Note: the PDK is modified. The flow below ran on ASAP7 with modified .lib files, in which the cells' delays, pin capacitances and power were randomly rescaled. The results are therefore not those of the original ASAP7. The other PDK files (.lef, .gds, wire RC) are unchanged.

--- src/rtl/counter_ir_cfg_ctrl.sv ---
// rtl/counter_ir_cfg_ctrl.sv - IR counter frontend config controller with pulse-safe commit
//
// Two requesters write a shadow register set through a round-robin write
// port. A commit (address 5) moves the FSM to PEND. The shadow set is copied
// to the active outputs only while both IR din pulses are idle. The copy is
// forced once the PEND wait reaches WAIT_MAX cycles.
//
// Ports:
//   i_clk, i_rst_n                  clock, async active-low reset
//   i_reqN_vld/addr/wdata, o_reqN_gnt
//                                   requester N write port (N = 0 host, 1 sequencer)
//   i_din_a_act, i_din_b_act        frontend din pulses active
//   o_onecycle_value_a/b, o_din_bypass, o_dout_opts, o_dout_bypass
//                                   active configuration
//   o_cfg_pending                   high in PEND and APPLY
//   o_cfg_applied / o_cfg_forced    apply-cycle pulses
//   o_addr_err                      pulse, cycle after a granted write to addr 6/7

module counter_ir_cfg_ctrl #(
  parameter int          WAIT_MAX     = 1024,
  parameter logic [31:0] RST_ONECYCLE = 32'd100
) (
  input  logic        i_clk,
  input  logic        i_rst_n,
  input  logic        i_req0_vld,
  input  logic [2:0]  i_req0_addr,
  input  logic [31:0] i_req0_wdata,
  output logic        o_req0_gnt,
  input  logic        i_req1_vld,
  input  logic [2:0]  i_req1_addr,
  input  logic [31:0] i_req1_wdata,
  output logic        o_req1_gnt,
  input  logic        i_din_a_act,
  input  logic        i_din_b_act,
  output logic [31:0] o_onecycle_value_a,
  output logic [31:0] o_onecycle_value_b,
  output logic [1:0]  o_din_bypass,
  output logic [7:0]  o_dout_opts,
  output logic [1:0]  o_dout_bypass,
  output logic        o_cfg_pending,
  output logic        o_cfg_applied,
  output logic        o_cfg_forced,
  output logic        o_addr_err
);

  // Counter only needs to reach WAIT_MAX-1; with WAIT_MAX = 0 it saturates.
  localparam int          CW         = (WAIT_MAX < 2) ? 1 : $clog2(WAIT_MAX);
  localparam logic [CW-1:0] W_CNT_LAST = CW'(WAIT_MAX - 1);

  typedef enum logic [1:0] {
    S_IDLE  = 2'd0,
    S_PEND  = 2'd1,
    S_APPLY = 2'd2
  } state_t;

  state_t        r_state;
  state_t        w_state_next;
  logic          w_force_next;
  logic          r_forced;
  logic [CW-1:0] r_cnt;
  logic          r_ptr;
  logic          r_addr_err;

  logic [31:0]   r_sh_a;
  logic [31:0]   r_sh_b;
  logic [1:0]    r_sh_din_byp;
  logic [7:0]    r_sh_opts;
  logic [1:0]    r_sh_dout_byp;

  logic [31:0]   r_act_a;
  logic [31:0]   r_act_b;
  logic [1:0]    r_act_din_byp;
  logic [7:0]    r_act_opts;
  logic [1:0]    r_act_dout_byp;

  logic          w_gnt0;
  logic          w_gnt1;
  logic          w_wr;
  logic [2:0]    w_addr;
  logic [31:0]   w_wdata;
  logic          w_commit;

  // Pointer holder wins a tie; a lone requester always wins.
  assign w_gnt0   = i_req0_vld & (~i_req1_vld | ~r_ptr);
  assign w_gnt1   = i_req1_vld & (~i_req0_vld |  r_ptr);
  assign w_wr     = w_gnt0 | w_gnt1;
  assign w_addr   = w_gnt0 ? i_req0_addr  : i_req1_addr;
  assign w_wdata  = w_gnt0 ? i_req0_wdata : i_req1_wdata;
  assign w_commit = w_wr & (w_addr == 3'd5);

  assign o_req0_gnt = w_gnt0;
  assign o_req1_gnt = w_gnt1;

  // Arbiter pointer, address-error pulse and shadow registers.
  always_ff @(posedge i_clk or negedge i_rst_n) begin
    if (!i_rst_n) begin
      r_ptr         <= 1'b0;
      r_addr_err    <= 1'b0;
      r_sh_a        <= RST_ONECYCLE;
      r_sh_b        <= RST_ONECYCLE;
      r_sh_din_byp  <= 2'b11;
      r_sh_opts     <= 8'h00;
      r_sh_dout_byp <= 2'b11;
    end else begin
      r_addr_err <= w_wr & (w_addr[2:1] == 2'b11);
      if (w_gnt0) begin
        r_ptr <= 1'b1;
      end else if (w_gnt1) begin
        r_ptr <= 1'b0;
      end
      if (w_wr) begin
        case (w_addr)
          3'd0:    r_sh_a        <= w_wdata;
          3'd1:    r_sh_b        <= w_wdata;
          3'd2:    r_sh_din_byp  <= w_wdata[1:0];
          3'd3:    r_sh_opts     <= w_wdata[7:0];
          3'd4:    r_sh_dout_byp <= w_wdata[1:0];
          default: ;
        endcase
      end
    end
  end

  // FSM state, forced flag and PEND wait counter.
  always_ff @(posedge i_clk or negedge i_rst_n) begin
    if (!i_rst_n) begin
      r_state  <= S_IDLE;
      r_forced <= 1'b0;
      r_cnt    <= '0;
    end else begin
      r_state  <= w_state_next;
      r_forced <= w_force_next;
      if (r_state == S_PEND) begin
        if (r_cnt != {CW{1'b1}}) begin
          r_cnt <= r_cnt + 1'b1;
        end
      end else begin
        r_cnt <= '0;
      end
    end
  end

  always_comb begin
    w_state_next = r_state;
    w_force_next = 1'b0;
    case (r_state)
      S_IDLE: begin
        if (w_commit) begin
          w_state_next = S_PEND;
        end
      end
      S_PEND: begin
        // A commit granted here is absorbed into the pending apply.
        if (!i_din_a_act && !i_din_b_act) begin
          w_state_next = S_APPLY;
        end else if ((WAIT_MAX != 0) && (r_cnt == W_CNT_LAST)) begin
          w_state_next = S_APPLY;
          w_force_next = 1'b1;
        end
      end
      S_APPLY: begin
        w_state_next = w_commit ? S_PEND : S_IDLE;
      end
      default: begin
        w_state_next = S_IDLE;
      end
    endcase
  end

  // Active set copies the pre-edge shadow, so a write granted in the APPLY
  // cycle waits for the next commit.
  always_ff @(posedge i_clk or negedge i_rst_n) begin
    if (!i_rst_n) begin
      r_act_a        <= RST_ONECYCLE;
      r_act_b        <= RST_ONECYCLE;
      r_act_din_byp  <= 2'b11;
      r_act_opts     <= 8'h00;
      r_act_dout_byp <= 2'b11;
    end else if (r_state == S_APPLY) begin
      r_act_a        <= r_sh_a;
      r_act_b        <= r_sh_b;
      r_act_din_byp  <= r_sh_din_byp;
      r_act_opts     <= r_sh_opts;
      r_act_dout_byp <= r_sh_dout_byp;
    end
  end

  assign o_onecycle_value_a = r_act_a;
  assign o_onecycle_value_b = r_act_b;
  assign o_din_bypass       = r_act_din_byp;
  assign o_dout_opts        = r_act_opts;
  assign o_dout_bypass      = r_act_dout_byp;
  assign o_cfg_pending      = (r_state != S_IDLE);
  assign o_cfg_applied      = (r_state == S_APPLY);
  assign o_cfg_forced       = (r_state == S_APPLY) & r_forced;
  assign o_addr_err         = r_addr_err;

endmodule
--- config.mk ---
export PLATFORM = asap7
export DESIGN_NAME = counter_ir_cfg_ctrl
export DESIGN_NICKNAME = d
export VERILOG_FILES = /design/src/rtl/counter_ir_cfg_ctrl.sv
export SDC_FILE = /design/constraint.sdc
export NUM_CORES = 1
export LEC_CHECK = 0
export ABC_AREA = 1
export BC_NLDM_LIB_FILES = /design/modified/asap7sc7p5t_AO_RVT_FF_nldm_211120.lib /design/modified/asap7sc7p5t_INVBUF_RVT_FF_nldm_220122.lib /design/modified/asap7sc7p5t_OA_RVT_FF_nldm_211120.lib /design/modified/asap7sc7p5t_SIMPLE_RVT_FF_nldm_211120.lib /design/modified/asap7sc7p5t_SEQ_RVT_FF_nldm_220123.lib
export BUFFER_PORTS_ARGS = -buffer_cell BUFx4_ASAP7_75t_R
export CORE_ASPECT_RATIO = 0.5
export CORE_MARGIN = 1.2
export CORE_UTILIZATION = 50
export CORNER = BC
export DETAILED_ROUTE_END_ITERATION = 16
export PLACE_DENSITY = 0.73
export SLEW_MARGIN = 20
export SYNTH_ARGS = -nofsm -noshare
export SYNTH_HDL_FRONTEND = slang
export SYNTH_SLANG_ARGS = --single-unit
--- constraint.sdc ---
# times in ps, capacitances in fF
create_clock -name i_clk -period 350 [get_ports i_clk]
set_clock_uncertainty 10 [all_clocks]
set_input_delay 70 -clock i_clk [delete_from_list [all_inputs] [get_ports i_clk]]
set_output_delay 70 -clock i_clk [all_outputs]
set_load 1 [all_outputs]
--- asap7_excerpts/config.mk ---
# From asap7/config.mk (excerpt)
# The design's config.mk overrides what is set with ?=.
export DONT_USE_CELLS          = *x1p*_ASAP7* *xp*_ASAP7*
export DONT_USE_CELLS          += SDF* ICG*
export MIN_ROUTING_LAYER       ?= M2
export MIN_CLK_ROUTING_LAYER   ?= M4
export MAX_ROUTING_LAYER       ?= M7
--- asap7_excerpts/tech.lef ---
# From asap7/lef/asap7_tech_1x_201209.lef (excerpt)
LAYER M1
  TYPE ROUTING ;
  DIRECTION VERTICAL ;
  PITCH 0.036 ;
  WIDTH 0.018 ;
END M1
LAYER M2
  TYPE ROUTING ;
  DIRECTION HORIZONTAL ;
  WIDTH 0.018 ;
  PITCH 0.045 0.036 ;
END M2
LAYER M3
  TYPE ROUTING ;
  DIRECTION VERTICAL ;
  PITCH 0.036 ;
  WIDTH 0.018 ;
END M3
LAYER M4
  TYPE ROUTING ;
  DIRECTION HORIZONTAL ;
  PITCH 0.048 ;
  WIDTH 0.024 ;
END M4
LAYER M5
  TYPE ROUTING ;
  DIRECTION VERTICAL ;
  PITCH 0.048 ;
  WIDTH 0.024 ;
END M5
LAYER M6
  TYPE ROUTING ;
  DIRECTION HORIZONTAL ;
  PITCH 0.064 ;
  WIDTH 0.032 ;
END M6
LAYER M7
  TYPE ROUTING ;
  DIRECTION VERTICAL ;
  PITCH 0.064 ;
  WIDTH 0.032 ;
  TYPE ROUTING ;
  DIRECTION VERTICAL ;
END M7
# From asap7/lef/asap7sc7p5t_28_R_1x_220121a.lef (excerpt)
SITE asap7sc7p5t
  CLASS CORE ;
  SIZE 0.054 BY 0.270 ;
END asap7sc7p5t
--- asap7_excerpts/setRC.tcl ---
# From asap7/setRC.tcl (excerpt)
# Resistance in kohm and capacitance in fF, per um of wire. Final timing uses extracted values instead.
set_layer_rc -layer M2 -resistance 4.62311E-02 -capacitance 1.84542E-01
set_layer_rc -layer M3 -resistance 3.63251E-02 -capacitance 1.53955E-01
set_layer_rc -layer M4 -resistance 2.03083E-02 -capacitance 1.89434E-01
set_layer_rc -layer M5 -resistance 1.93005E-02 -capacitance 1.71593E-01
set_layer_rc -layer M6 -resistance 1.18619E-02 -capacitance 1.76146E-01
set_layer_rc -layer M7 -resistance 1.25311E-02 -capacitance 1.47030E-01
set_wire_rc -signal -resistance 3.23151E-02 -capacitance 1.73323E-01
set_wire_rc -clock -resistance 5.13971E-02 -capacitance 1.44549E-01
--- asap7_excerpts/modified/cells.lib ---
/* modified .lib (not the original values) */
/* An excerpt, not the whole library; the values are the modified ones that the flow read. Cells:
   for some kinds of gate, the type with the most total area after synthesis. It also covers part of
   the worst setup path after layout. Delay tables are given for some arcs of that path, cut to the
   rows and columns near its slews and loads. The other tables are samples, cut to their first index
   points. All files have the units and conditions of the first. Other cells, attributes and tables
   are omitted. */
/* /design/modified/asap7sc7p5t_AO_RVT_FF_nldm_211120.lib (modified) */
library (asap7sc7p5t_AO_RVT_FF_nldm_211120) {
  delay_model : table_lookup;
  capacitive_load_unit (1,ff);
  leakage_power_unit : "1pW";
  time_unit : "1ps";
  voltage_unit : "1V";
  input_threshold_pct_fall : 50;
  input_threshold_pct_rise : 50;
  nom_voltage : 0.77;
  output_threshold_pct_fall : 50;
  output_threshold_pct_rise : 50;
  slew_lower_threshold_pct_fall : 10;
  slew_lower_threshold_pct_rise : 10;
  slew_upper_threshold_pct_fall : 90;
  slew_upper_threshold_pct_rise : 90;
  lu_table_template (delay_template_7x7_x1) {
    variable_1 : input_net_transition;
    variable_2 : total_output_net_capacitance;
  }
  cell (AO21x1_ASAP7_75t_R) {
    area : 0.08748;
    leakage_power () {
      value : 85.2957;
    }
    pin (Y) {
      direction : output;
      function : "(A1 * A2) + (B)";
      timing () {
        related_pin : "A1";
        timing_sense : positive_unate;
        timing_type : combinational;
        cell_rise (delay_template_7x7_x1) {
          index_1 ("5, 10");
          index_2 ("0.72, 1.44");
          values ( \
            "9.22912, 10.9317", \
            "9.88627, 11.5916" \
          );
        }
      }
    }
    pin (A1) {
      direction : input;
      capacitance : 0.514607;
    }
    pin (A2) {
      direction : input;
      capacitance : 0.526364;
    }
    pin (B) {
      direction : input;
      capacitance : 0.526604;
    }
  }
}
/* /design/modified/asap7sc7p5t_INVBUF_RVT_FF_nldm_220122.lib (modified) */
library (asap7sc7p5t_INVBUF_RVT_FF_nldm_211120) {
  lu_table_template (delay_template_7x7_x1) {
    variable_1 : input_net_transition;
    variable_2 : total_output_net_capacitance;
  }
  cell (BUFx2_ASAP7_75t_R) {
    area : 0.0729;
    leakage_power () {
      value : 124.379;
    }
    pin (Y) {
      direction : output;
      function : "A";
    }
    pin (A) {
      direction : input;
      capacitance : 0.484715;
    }
  }
  cell (BUFx3_ASAP7_75t_R) {
    area : 0.08748;
    pin (Y) {
      direction : output;
      function : "A";
      timing () {
        related_pin : "A";
        timing_sense : positive_unate;
        timing_type : combinational;
        cell_rise (delay_template_7x7_x1) {
          index_1 ("40, 80");
          index_2 ("5.76, 11.52, 23.04");
          values ( \
            "15.8799, 19.4152, 26.1747", \
            "19.0535, 22.6022, 29.4023" \
          );
        }
      }
    }
    pin (A) {
      direction : input;
      capacitance : 0.582551;
    }
  }
  cell (BUFx4_ASAP7_75t_R) {
    area : 0.10206;
    pin (Y) {
      direction : output;
      function : "A";
      timing () {
        related_pin : "A";
        timing_sense : positive_unate;
        timing_type : combinational;
        cell_rise (delay_template_7x7_x1) {
          index_1 ("5, 10, 20");
          index_2 ("2.88, 5.76");
          values ( \
            "11.8416, 13.602", \
            "12.8653, 14.6679", \
            "14.9222, 16.668" \
          );
        }
        cell_fall (delay_template_7x7_x1) {
          index_1 ("10, 20");
          index_2 ("2.88, 5.76");
          values ( \
            "13.4989, 15.2229", \
            "15.7883, 17.5022" \
          );
        }
      }
    }
    pin (A) {
      direction : input;
      capacitance : 0.488851;
    }
  }
  cell (INVx1_ASAP7_75t_R) {
    area : 0.04374;
    leakage_power () {
      value : 56.426;
    }
    pin (Y) {
      direction : output;
      function : "!A";
      timing () {
        related_pin : "A";
        timing_sense : negative_unate;
        timing_type : combinational;
        cell_fall (delay_template_7x7_x1) {
          index_1 ("20, 40");
          index_2 ("0.72, 1.44");
          values ( \
            "5.95312, 8.12816", \
            "7.48082, 10.4134" \
          );
        }
      }
    }
    pin (A) {
      direction : input;
      capacitance : 0.704227;
    }
  }
  cell (INVx2_ASAP7_75t_R) {
    area : 0.05832;
    pin (Y) {
      direction : output;
      function : "!A";
      timing () {
        related_pin : "A";
        timing_sense : negative_unate;
        timing_type : combinational;
        cell_fall (delay_template_7x7_x1) {
          index_1 ("5, 10, 20");
          index_2 ("2.88, 5.76");
          values ( \
            "4.96354, 7.67128", \
            "6.16021, 8.92528", \
            "7.87652, 11.3208" \
          );
        }
      }
    }
    pin (A) {
      direction : input;
      capacitance : 1.36006;
    }
  }
}
/* /design/modified/asap7sc7p5t_OA_RVT_FF_nldm_211120.lib (modified) */
library (asap7sc7p5t_OA_RVT_FF_nldm_211120) {
  lu_table_template (delay_template_7x7_x1) {
    variable_1 : input_net_transition;
    variable_2 : total_output_net_capacitance;
  }
  power_lut_template (power_template_7x7_x1) {
    variable_1 : input_transition_time;
    variable_2 : total_output_net_capacitance;
  }
  cell (OAI21x1_ASAP7_75t_R) {
    area : 0.11664;
    leakage_power () {
      value : 173.992;
    }
    pin (Y) {
      direction : output;
      function : "(!A1 * !A2) + (!B)";
      timing () {
        related_pin : "A2";
        timing_sense : negative_unate;
        timing_type : combinational;
        cell_rise (delay_template_7x7_x1) {
          index_1 ("5, 10");
          index_2 ("11.52, 23.04, 46.08");
          values ( \
            "18.6175, 34.0836, 65.0024", \
            "19.2797, 34.7535, 65.6463" \
          );
        }
      }
      internal_power () {
        related_pin : "B";
        when : "(!A1 * A2)";
        rise_power (power_template_7x7_x1) {
          index_1 ("5, 10");
          index_2 ("0.72, 1.44, 2.88");
          values ( \
            "0.484197, 0.49356, 0.506582", \
            "0.472981, 0.47863, 0.490567" \
          );
        }
      }
    }
    pin (A1) {
      direction : input;
      capacitance : 0.917015;
    }
    pin (A2) {
      direction : input;
      capacitance : 0.798401;
    }
    pin (B) {
      direction : input;
      capacitance : 1.02038;
    }
  }
}
/* /design/modified/asap7sc7p5t_SIMPLE_RVT_FF_nldm_211120.lib (modified) */
library (asap7sc7p5t_SIMPLE_RVT_FF_nldm_250407) {
  lu_table_template (delay_template_7x7) {
    variable_1 : input_net_transition;
    variable_2 : total_output_net_capacitance;
  }
  power_lut_template (power_template_7x7) {
    variable_1 : input_transition_time;
    variable_2 : total_output_net_capacitance;
  }
  cell (AND2x2_ASAP7_75t_R) {
    area : 0.08748;
    cell_leakage_power : 170.898;
    leakage_power () {
      value : 170.898;
    }
    pin (Y) {
      direction : output;
      function : "(A * B)";
      timing () {
        related_pin : "A";
        timing_sense : positive_unate;
        timing_type : combinational;
        cell_rise (delay_template_7x7) {
          index_1 ("5, 10");
          index_2 ("1.44, 2.88");
          values ( \
            "13.6336, 15.9681", \
            "14.5436, 16.8759" \
          );
        }
      }
    }
    pin (A) {
      direction : input;
      capacitance : 0.548561;
    }
    pin (B) {
      direction : input;
      capacitance : 0.559701;
    }
  }
  cell (NAND3x1_ASAP7_75t_R) {
    area : 0.16038;
    cell_leakage_power : 146.278;
    leakage_power () {
      value : 146.278;
    }
    pin (Y) {
      direction : output;
      function : "(!A) + (!B) + (!C)";
      timing () {
        related_pin : "A";
        timing_sense : negative_unate;
        timing_type : combinational;
        cell_rise (delay_template_7x7) {
          index_1 ("5, 10");
          index_2 ("0.72, 1.44, 2.88");
          values ( \
            "5.98887, 7.80086, 11.2278", \
            "7.33235, 9.10081, 12.5304" \
          );
        }
      }
    }
    pin (A) {
      direction : input;
      capacitance : 1.2502;
    }
    pin (B) {
      direction : input;
      capacitance : 1.21612;
    }
    pin (C) {
      direction : input;
      capacitance : 1.1734;
    }
  }
  cell (NOR2x1_ASAP7_75t_R) {
    area : 0.08748;
    cell_leakage_power : 57.7999;
    leakage_power () {
      value : 57.7999;
    }
    pin (Y) {
      direction : output;
      function : "(!A * !B)";
      timing () {
        related_pin : "A";
        timing_sense : negative_unate;
        timing_type : combinational;
        cell_rise (delay_template_7x7) {
          index_1 ("5, 10");
          index_2 ("0.72, 1.44");
          values ( \
            "6.24663, 7.9858", \
            "7.36866, 9.16334" \
          );
        }
      }
      internal_power () {
        related_pin : "B";
        rise_power (power_template_7x7) {
          index_1 ("5, 10");
          index_2 ("0.72, 1.44, 2.88");
          values ( \
            "0.582777, 0.596245, 0.607077", \
            "0.567803, 0.578972, 0.593691" \
          );
        }
      }
    }
    pin (A) {
      direction : input;
      capacitance : 0.795291;
    }
    pin (B) {
      direction : input;
      capacitance : 0.806059;
    }
  }
  cell (TIEHIx1_ASAP7_75t_R) {
    area : 0.04374;
    cell_leakage_power : 1.66915;
    leakage_power () {
      value : 1.66915;
    }
    pin (H) {
      direction : output;
      function : "1";
    }
  }
  cell (XOR2x2_ASAP7_75t_R) {
    area : 0.16038;
    cell_leakage_power : 318.594;
    leakage_power () {
      value : 318.594;
    }
    pin (Y) {
      direction : output;
      function : "(A * !B) + (!A * B)";
      timing () {
        related_pin : "A";
        timing_sense : non_unate;
        timing_type : combinational;
        cell_rise (delay_template_7x7) {
          index_1 ("5, 10");
          index_2 ("1.44, 2.88, 5.76");
          values ( \
            "19.4808, 21.6611, 25.3725", \
            "20.7183, 22.902, 26.6127" \
          );
        }
      }
    }
    pin (A) {
      direction : input;
      capacitance : 0.965951;
    }
    pin (B) {
      direction : input;
      capacitance : 1.04929;
    }
  }
}
/* /design/modified/asap7sc7p5t_SEQ_RVT_FF_nldm_220123.lib (modified) */
library (asap7sc7p5t_SEQ_RVT_FF_nldm_220123) {
  lu_table_template (delay_template_7x7) {
    variable_1 : input_net_transition;
    variable_2 : total_output_net_capacitance;
  }
  power_lut_template (passive_power_template_7x1) {
    variable_1 : input_transition_time;
  }
  cell (DFFASRHQNx1_ASAP7_75t_R) {
    area : 0.37908;
    leakage_power () {
      value : 377.529;
    }
    pin (QN) {
      direction : output;
      function : "IQN";
      timing () {
        related_pin : "CLK";
        timing_sense : non_unate;
        timing_type : rising_edge;
        cell_rise (delay_template_7x7) {
          index_1 ("5, 10");
          index_2 ("0.72, 1.44, 2.88");
          values ( \
            "19.5803, 21.4522, 24.5419", \
            "20.3833, 22.2605, 25.3517" \
          );
        }
      }
    }
    pin (CLK) {
      direction : input;
      capacitance : 0.52831;
      internal_power () {
        when : "(!D * !RESETN * !SETN * !QN)";
        rise_power (passive_power_template_7x1) {
          index_1 ("5, 10");
          values ( \
            "0.311085, 0.306584" \
          );
        }
      }
    }
    pin (D) {
      direction : input;
      capacitance : 0.6546;
    }
    pin (RESETN) {
      direction : input;
      capacitance : 0.843054;
    }
    pin (SETN) {
      direction : input;
      capacitance : 1.22268;
    }
    ff (IQN,IQNN) {
      clear : "!SETN";
      clocked_on : "CLK";
      next_state : "!D";
      preset : "!RESETN";
    }
  }
}
Results with the modified .lib:
# Word level (Yosys, flattened, before mapping)

Cells that the tools add are included.

Bits in registers: 167
Output and inout port bits: 82
Bits of input ports: 76
Word-level logic and storage cells: 67

Bitwise operators: 11
Equal/unequal tests: 13
Add/sub/neg operators: 1
Reductions and logical operators: 13
Multiplexer cells: 14

Operators with widths:

| operator                                       | count |
|---|---|
| 2-to-1 mux 32 bit                              | 1 |
| 2-to-1 mux 10 bit                              | 2 |
| AND reduction 2 bit                            | 6 |
| adder 10 x 1 -> 10 bit (second input constant) | 1 |
| == test 10 bit (second input constant)         | 1 |
| != test 10 bit (second input constant)         | 1 |
| == test 3 x 2 -> 1 bit (second input constant) | 2 |
| == test 3 bit (second input constant)          | 2 |
| 2-to-1 mux 1 bit                               | 6 |
| 2-to-1 mux 2 bit                               | 3 |
| one-hot mux 2 bit (3 select lines)             | 1 |
| bitwise AND 1 bit                              | 5 |
| == test 2 bit (second input constant)          | 2 |
| nonzero test 2 bit                             | 2 |
| == test 3 x 1 -> 1 bit (second input constant) | 1 |
| logical NOT 3 bit                              | 1 |
| 2-to-1 mux 3 bit                               | 1 |
| != test 3 x 1 -> 1 bit (second input constant) | 1 |
| inverter 1 bit                                 | 3 |
| OR 1 bit                                       | 3 |
| == test 2 x 1 -> 1 bit (second input constant) | 1 |
| logical NOT 1 bit                              | 2 |
| logical NOT 2 bit                              | 1 |
| != test 2 x 1 -> 1 bit (second input constant) | 1 |
| 2 further kinds                                | 2 |

# Depth between registers and ports, before layout

Depth after elaboration: 8
Gate-level depth with buffers: 10
Mapped depth without buffers: 8

# Worst setup path before layout

Ideal clock, no wire load.

Kind: input -> output
Start point: input i_req1_vld
End point: output o_req0_gnt
Cell stages on the path: 5
Buffers on the path: 2
Required time: 270.0 ps
Path slack: 145.8 ps
Arrival time: 124.2 ps
Cells stage by stage: INVx2 OAI21x1 BUFx3 INVx1 BUFx2

Longest elaborated chain between the ends: 3

Ends and longest elaborated chain:

| element           | line | source |
|---|---|---|
| from (decl)       | 29   | `input logic i_req1_vld,` |
| inverter 1 bit    | 84   | `assign w_gnt0 = i_req0_vld & (~i_req1_vld \| ~r_ptr);` |
| OR 1 bit          | 84   |  |
| bitwise AND 1 bit | 84   |  |
| to (decl)         | 28   | `output logic o_req0_gnt,` |

Every way passes these cells.

# Final worst setup path

Same ends and word-level chain as after synthesis.

# Cells and area after synthesis, for the excerpt's cell types

Instances and area:

| cell             | count | total area (um^2) |
|---|---|---|
| DFFASRHQNx1      | 167   | 63.306 |
| OAI21x1          | 160   | 18.662 |
| NOR2x1           | 89    | 7.786 |
| INVx1            | 171   | 7.480 |
| AO21x1           | 77    | 6.736 |
| AND2x2           | 34    | 2.974 |
| BUFx2            | 35    | 2.552 |
| NAND3x1          | 6     | 0.962 |
| XOR2x2           | 5     | 0.802 |
| BUFx3            | 5     | 0.437 |
| INVx2            | 3     | 0.175 |
| TIEHIx1          | 1     | 0.044 |
| other types (11) | 69    | 7.917 |
| total            | 822   | 119.833 |

# Cell delays on the worst setup path of the routed design

Extracted parasitics: loads include the wires, and delays are computed at the effective capacitance, not at the whole load.

Kind: input -> output
Arrival at the input port: 70.0 ps

Arc by arc:

| cell    | timing arc | edge in and out | wire delay to the input (ps) | input slew (ps) | fanout | output load (fF) | cell delay (ps) | output arrival (ps) |
|---|---|---|---|---|---|---|---|---|
| BUFx4   | A -> Y     | rise -> rise    | 0.0                          | 0.1             | 2      | 2.31             | 10.5            | 80.5 |
| INVx2   | A -> Y     | rise -> fall    | 0.2                          | 5.9             | 4      | 3.55             | 5.7             | 86.4 |
| OAI21x1 | A2 -> Y    | fall -> rise    | 0.2                          | 8.4             | 21     | 16.46            | 22.3            | 108.8 |
| BUFx3   | A -> Y     | rise -> rise    | 4.5                          | 59.1            | 21     | 17.33            | 20.6            | 133.9 |
| INVx1   | A -> Y     | rise -> fall    | 5.2                          | 32.1            | 2      | 1.23             | 8.7             | 147.8 |
| BUFx4   | A -> Y     | fall -> fall    | 0.1                          | 10.7            | 1      | 1.14             | 12.6            | 160.5 |

Arrival time: 160.6 ps
Required time: 270.0 ps
Path slack: 109.4 ps

Results with the modified .lib:
==> results.yml <==
synth:
  ys_seq_area_share_pct: 52.8
  synthesis.area_um2: 120
  synth_top_area_share_pct: 52.8
  synth_area_per_cell_um2: 0.146
  ys_seq_elements: 167
  synth_cell_type_count: 23
  synth_warnings: 1
  yosys.area.top_type: "DFFASRHQNx1"
  synthCells: 822
  ys_top_cells_by_area: "DFFASRHQNx1 53%, OAI21x1 16%, NOR2x1 6.5%"
placement:
  io_buffers: 157
  place_ws_ps: 100
  globalplace.congestion: 0.529
  dp_hpwl_um: 1690
clock_network:
  cts_buffers: 17
  cts-htree-levels: 4
  cts_setup_buffers: 0
  path_clk_slew_ps: 7
  holdBufCountCts: 0
  cts-root-buf: "BUFx8"
  cts_tree: "built"
  postCtsResizedCells: 0
  clk_latency_ps: 36
  clockBufferDepth: 2
  cts_sinks: 167
timing:
  setup_violations: 0
  slew_viol_final: 0
  fin_tns_setup_ps: 0
  finalHoldViolCount: 0
  slew-limit-headroom_pct: 21.1
  final.min_clock_period_ps: 241
  rsz0062_at_grt: "false"
  worst_slew_pin_slew_ps: 252
  fmax_mhz: 4160
  period_share_pct: 68.7
  setup_ws_ps: 109
power_and_ir_drop:
  powerDensity_mw_per_mm2: 22800
  ir_drop_uv: 10900
  p_leak_nw: 109
drt:
  viasPerCell: 6.59
  vias: 8045
  routed_wl_um: 2370
  drc: 0
  wire_per_inst_um: 1.94
  postRouteAntennaNets: 0
  first_iter_violations: 174
  first_pass_iters: 4
layout:
  drive_above_1_share_pct: 22.6
  layout_common_cells: "171 x INVx1, 167 x DFFASRHQNx1, 167 x TIEHIx1, 160 x OAI21x1, 160 x BUFx4"
  nNetsFinal: 1206
  antennaDiodeCount: 0
  syn2layout_area_growth_pct: 25.4
  final_common_cell: "INVx1"
  fillers: 1242
critical_path:
  critical-path-slowest-cell: "OAI21x1"
  r2r_cells: 5
  crit_type: "in -> out"
  cp.arrival_ps: 161
  path_cells: "BUFx4 > INVx2 > OAI21x1 > BUFx3 > INVx1 > BUFx4"
  path_common_cell: "BUFx4"
  slowest_delay_ps: 22
  critPathMaxFanout: 21
  required_ps: 270
  crit_path_start_kind: "primary input"
  end_kind: "output port"
global_route:
  grt_first_pass_wirelength_um: 3850
  grt_use_total_pct: 9.20
  grt_start_max_net_pins: 121
  grt_overflow: 0
  grt_pass1_vias: 7568
worst_hold_path:
  hp-class: "reg -> reg"
  hold_depth: 1
outcome:
  outcome: "complete, no violations"
die:
  start_util_pct: 52.2
  die_x_um: 24.3
  rows: 39
  die_area_um2: 324
  io_pins: 158
  core_um2: 230
  die_y_um: 13.3
flow_run:
  drv_cap: 0
==> layout make-up <==
class	instances	area [um2]	share of cell area, %
Sequential cell	167	63.3	42.1
Multi-Input combinational cell	435	45.3	30.1
Timing Repair Buffer	167	17.1	11.4
Inverter	175	7.74	5.15
Tie cell	167	7.30	4.86
Clock buffer	26	6.84	4.55
Tap cell	78	2.27	1.51
Clock inverter	6	0.408	0.272
==> power by group <==
group	total, W	switching, W	internal [W]
Combinational	0.00122	0.000513	0.000712
Sequential	0.00105	0.000130	0.000917
Clock	0.00116	0.000302	0.000857
Total	0.00343	0.000945	0.00249
==> worst max-delay path: cells and delay by family <==
family	cells	cell delay (ps)
AO/OA/AOI/OAI	1	22
buffers and inverters	5	58
==> state kept, by name, indices dropped and copies added (netlist names), 8 cells and up <==
register	cells
o_dout_opts	8
r_cnt	10
r_sh_a	32
r_sh_opts	8
o_onecycle_value_a	32
r_sh_b	32
o_onecycle_value_b	32
==> synthesized netlist by cell type, drive strengths merged <==
cell / instances
AND2: 34
AO21: 77
AOI21: 36
BUF: 44
DFFASRHQN: 167
INV: 175
NAND2: 12
NAND3: 6
NOR2: 91
NOR3: 2
OA21: 9
OA211: 2
OAI21: 160
OAI22: 1
TIEHI: 1
XOR2: 5
==> per-layer routing <==
layer	GRT usage [%]	wire (um)
M3	18.3	1170
M4	2.50	196
M6	0	0
M2	21.1	877
M5	3.45	131
M7	0	0
==> worst paths after layout <==
path                                        start                                  to  slack (ps)
hold / removal                  r_ptr$_DFFE_PN0P_                   r_ptr$_DFFE_PN0P_          11
hold reg to reg                 r_ptr$_DFFE_PN0P_                   r_ptr$_DFFE_PN0P_          11
setup / recovery                       i_req1_vld                          o_req0_gnt         109
setup reg to reg           r_state[0]$_DFFE_PN0P_  o_onecycle_value_a[13]$_DFFE_PN0P_         149
max in group asynchronous                 i_rst_n              r_sh_b[20]$_DFFE_PN0P_         164
min in group asynchronous                 i_rst_n                r_cnt[7]$_DFFE_PN0P_          32
==> cell families after synthesis <==
family                    after synthesis  synth area share [%]
AOI/OAI and AO/OA                     285                  25.8
buffers and inverters                 219                  9.42
DFF                                   167                  52.8
and+or+nand+nor                       145                  11.3
xor gates and xnor gates                5                 0.669
other                                   1                0.0365
==> per-stage QoR <==
stage / area (um2) / hold slack [ps] / std cells / utilization (%) / power (W)
after floorplan: 127 / 9.87 / 988 / - / 0.00178
after global placement: 143 / 10.7 / 1189 / 62.3 / 0.00227
after detailed placement: 143 / 11.3 / 1189 / 62.3 / 0.00228
after CTS: 150 / 11.3 / 1221 / 65.4 / 0.00345
after global routing: 150 / 11.7 / 1221 / 65.4 / 0.00354
final: 150 / 11.5 / 1221 / 65.4 / 0.00343
Note: power is estimated with default switching activity, not from simulation.
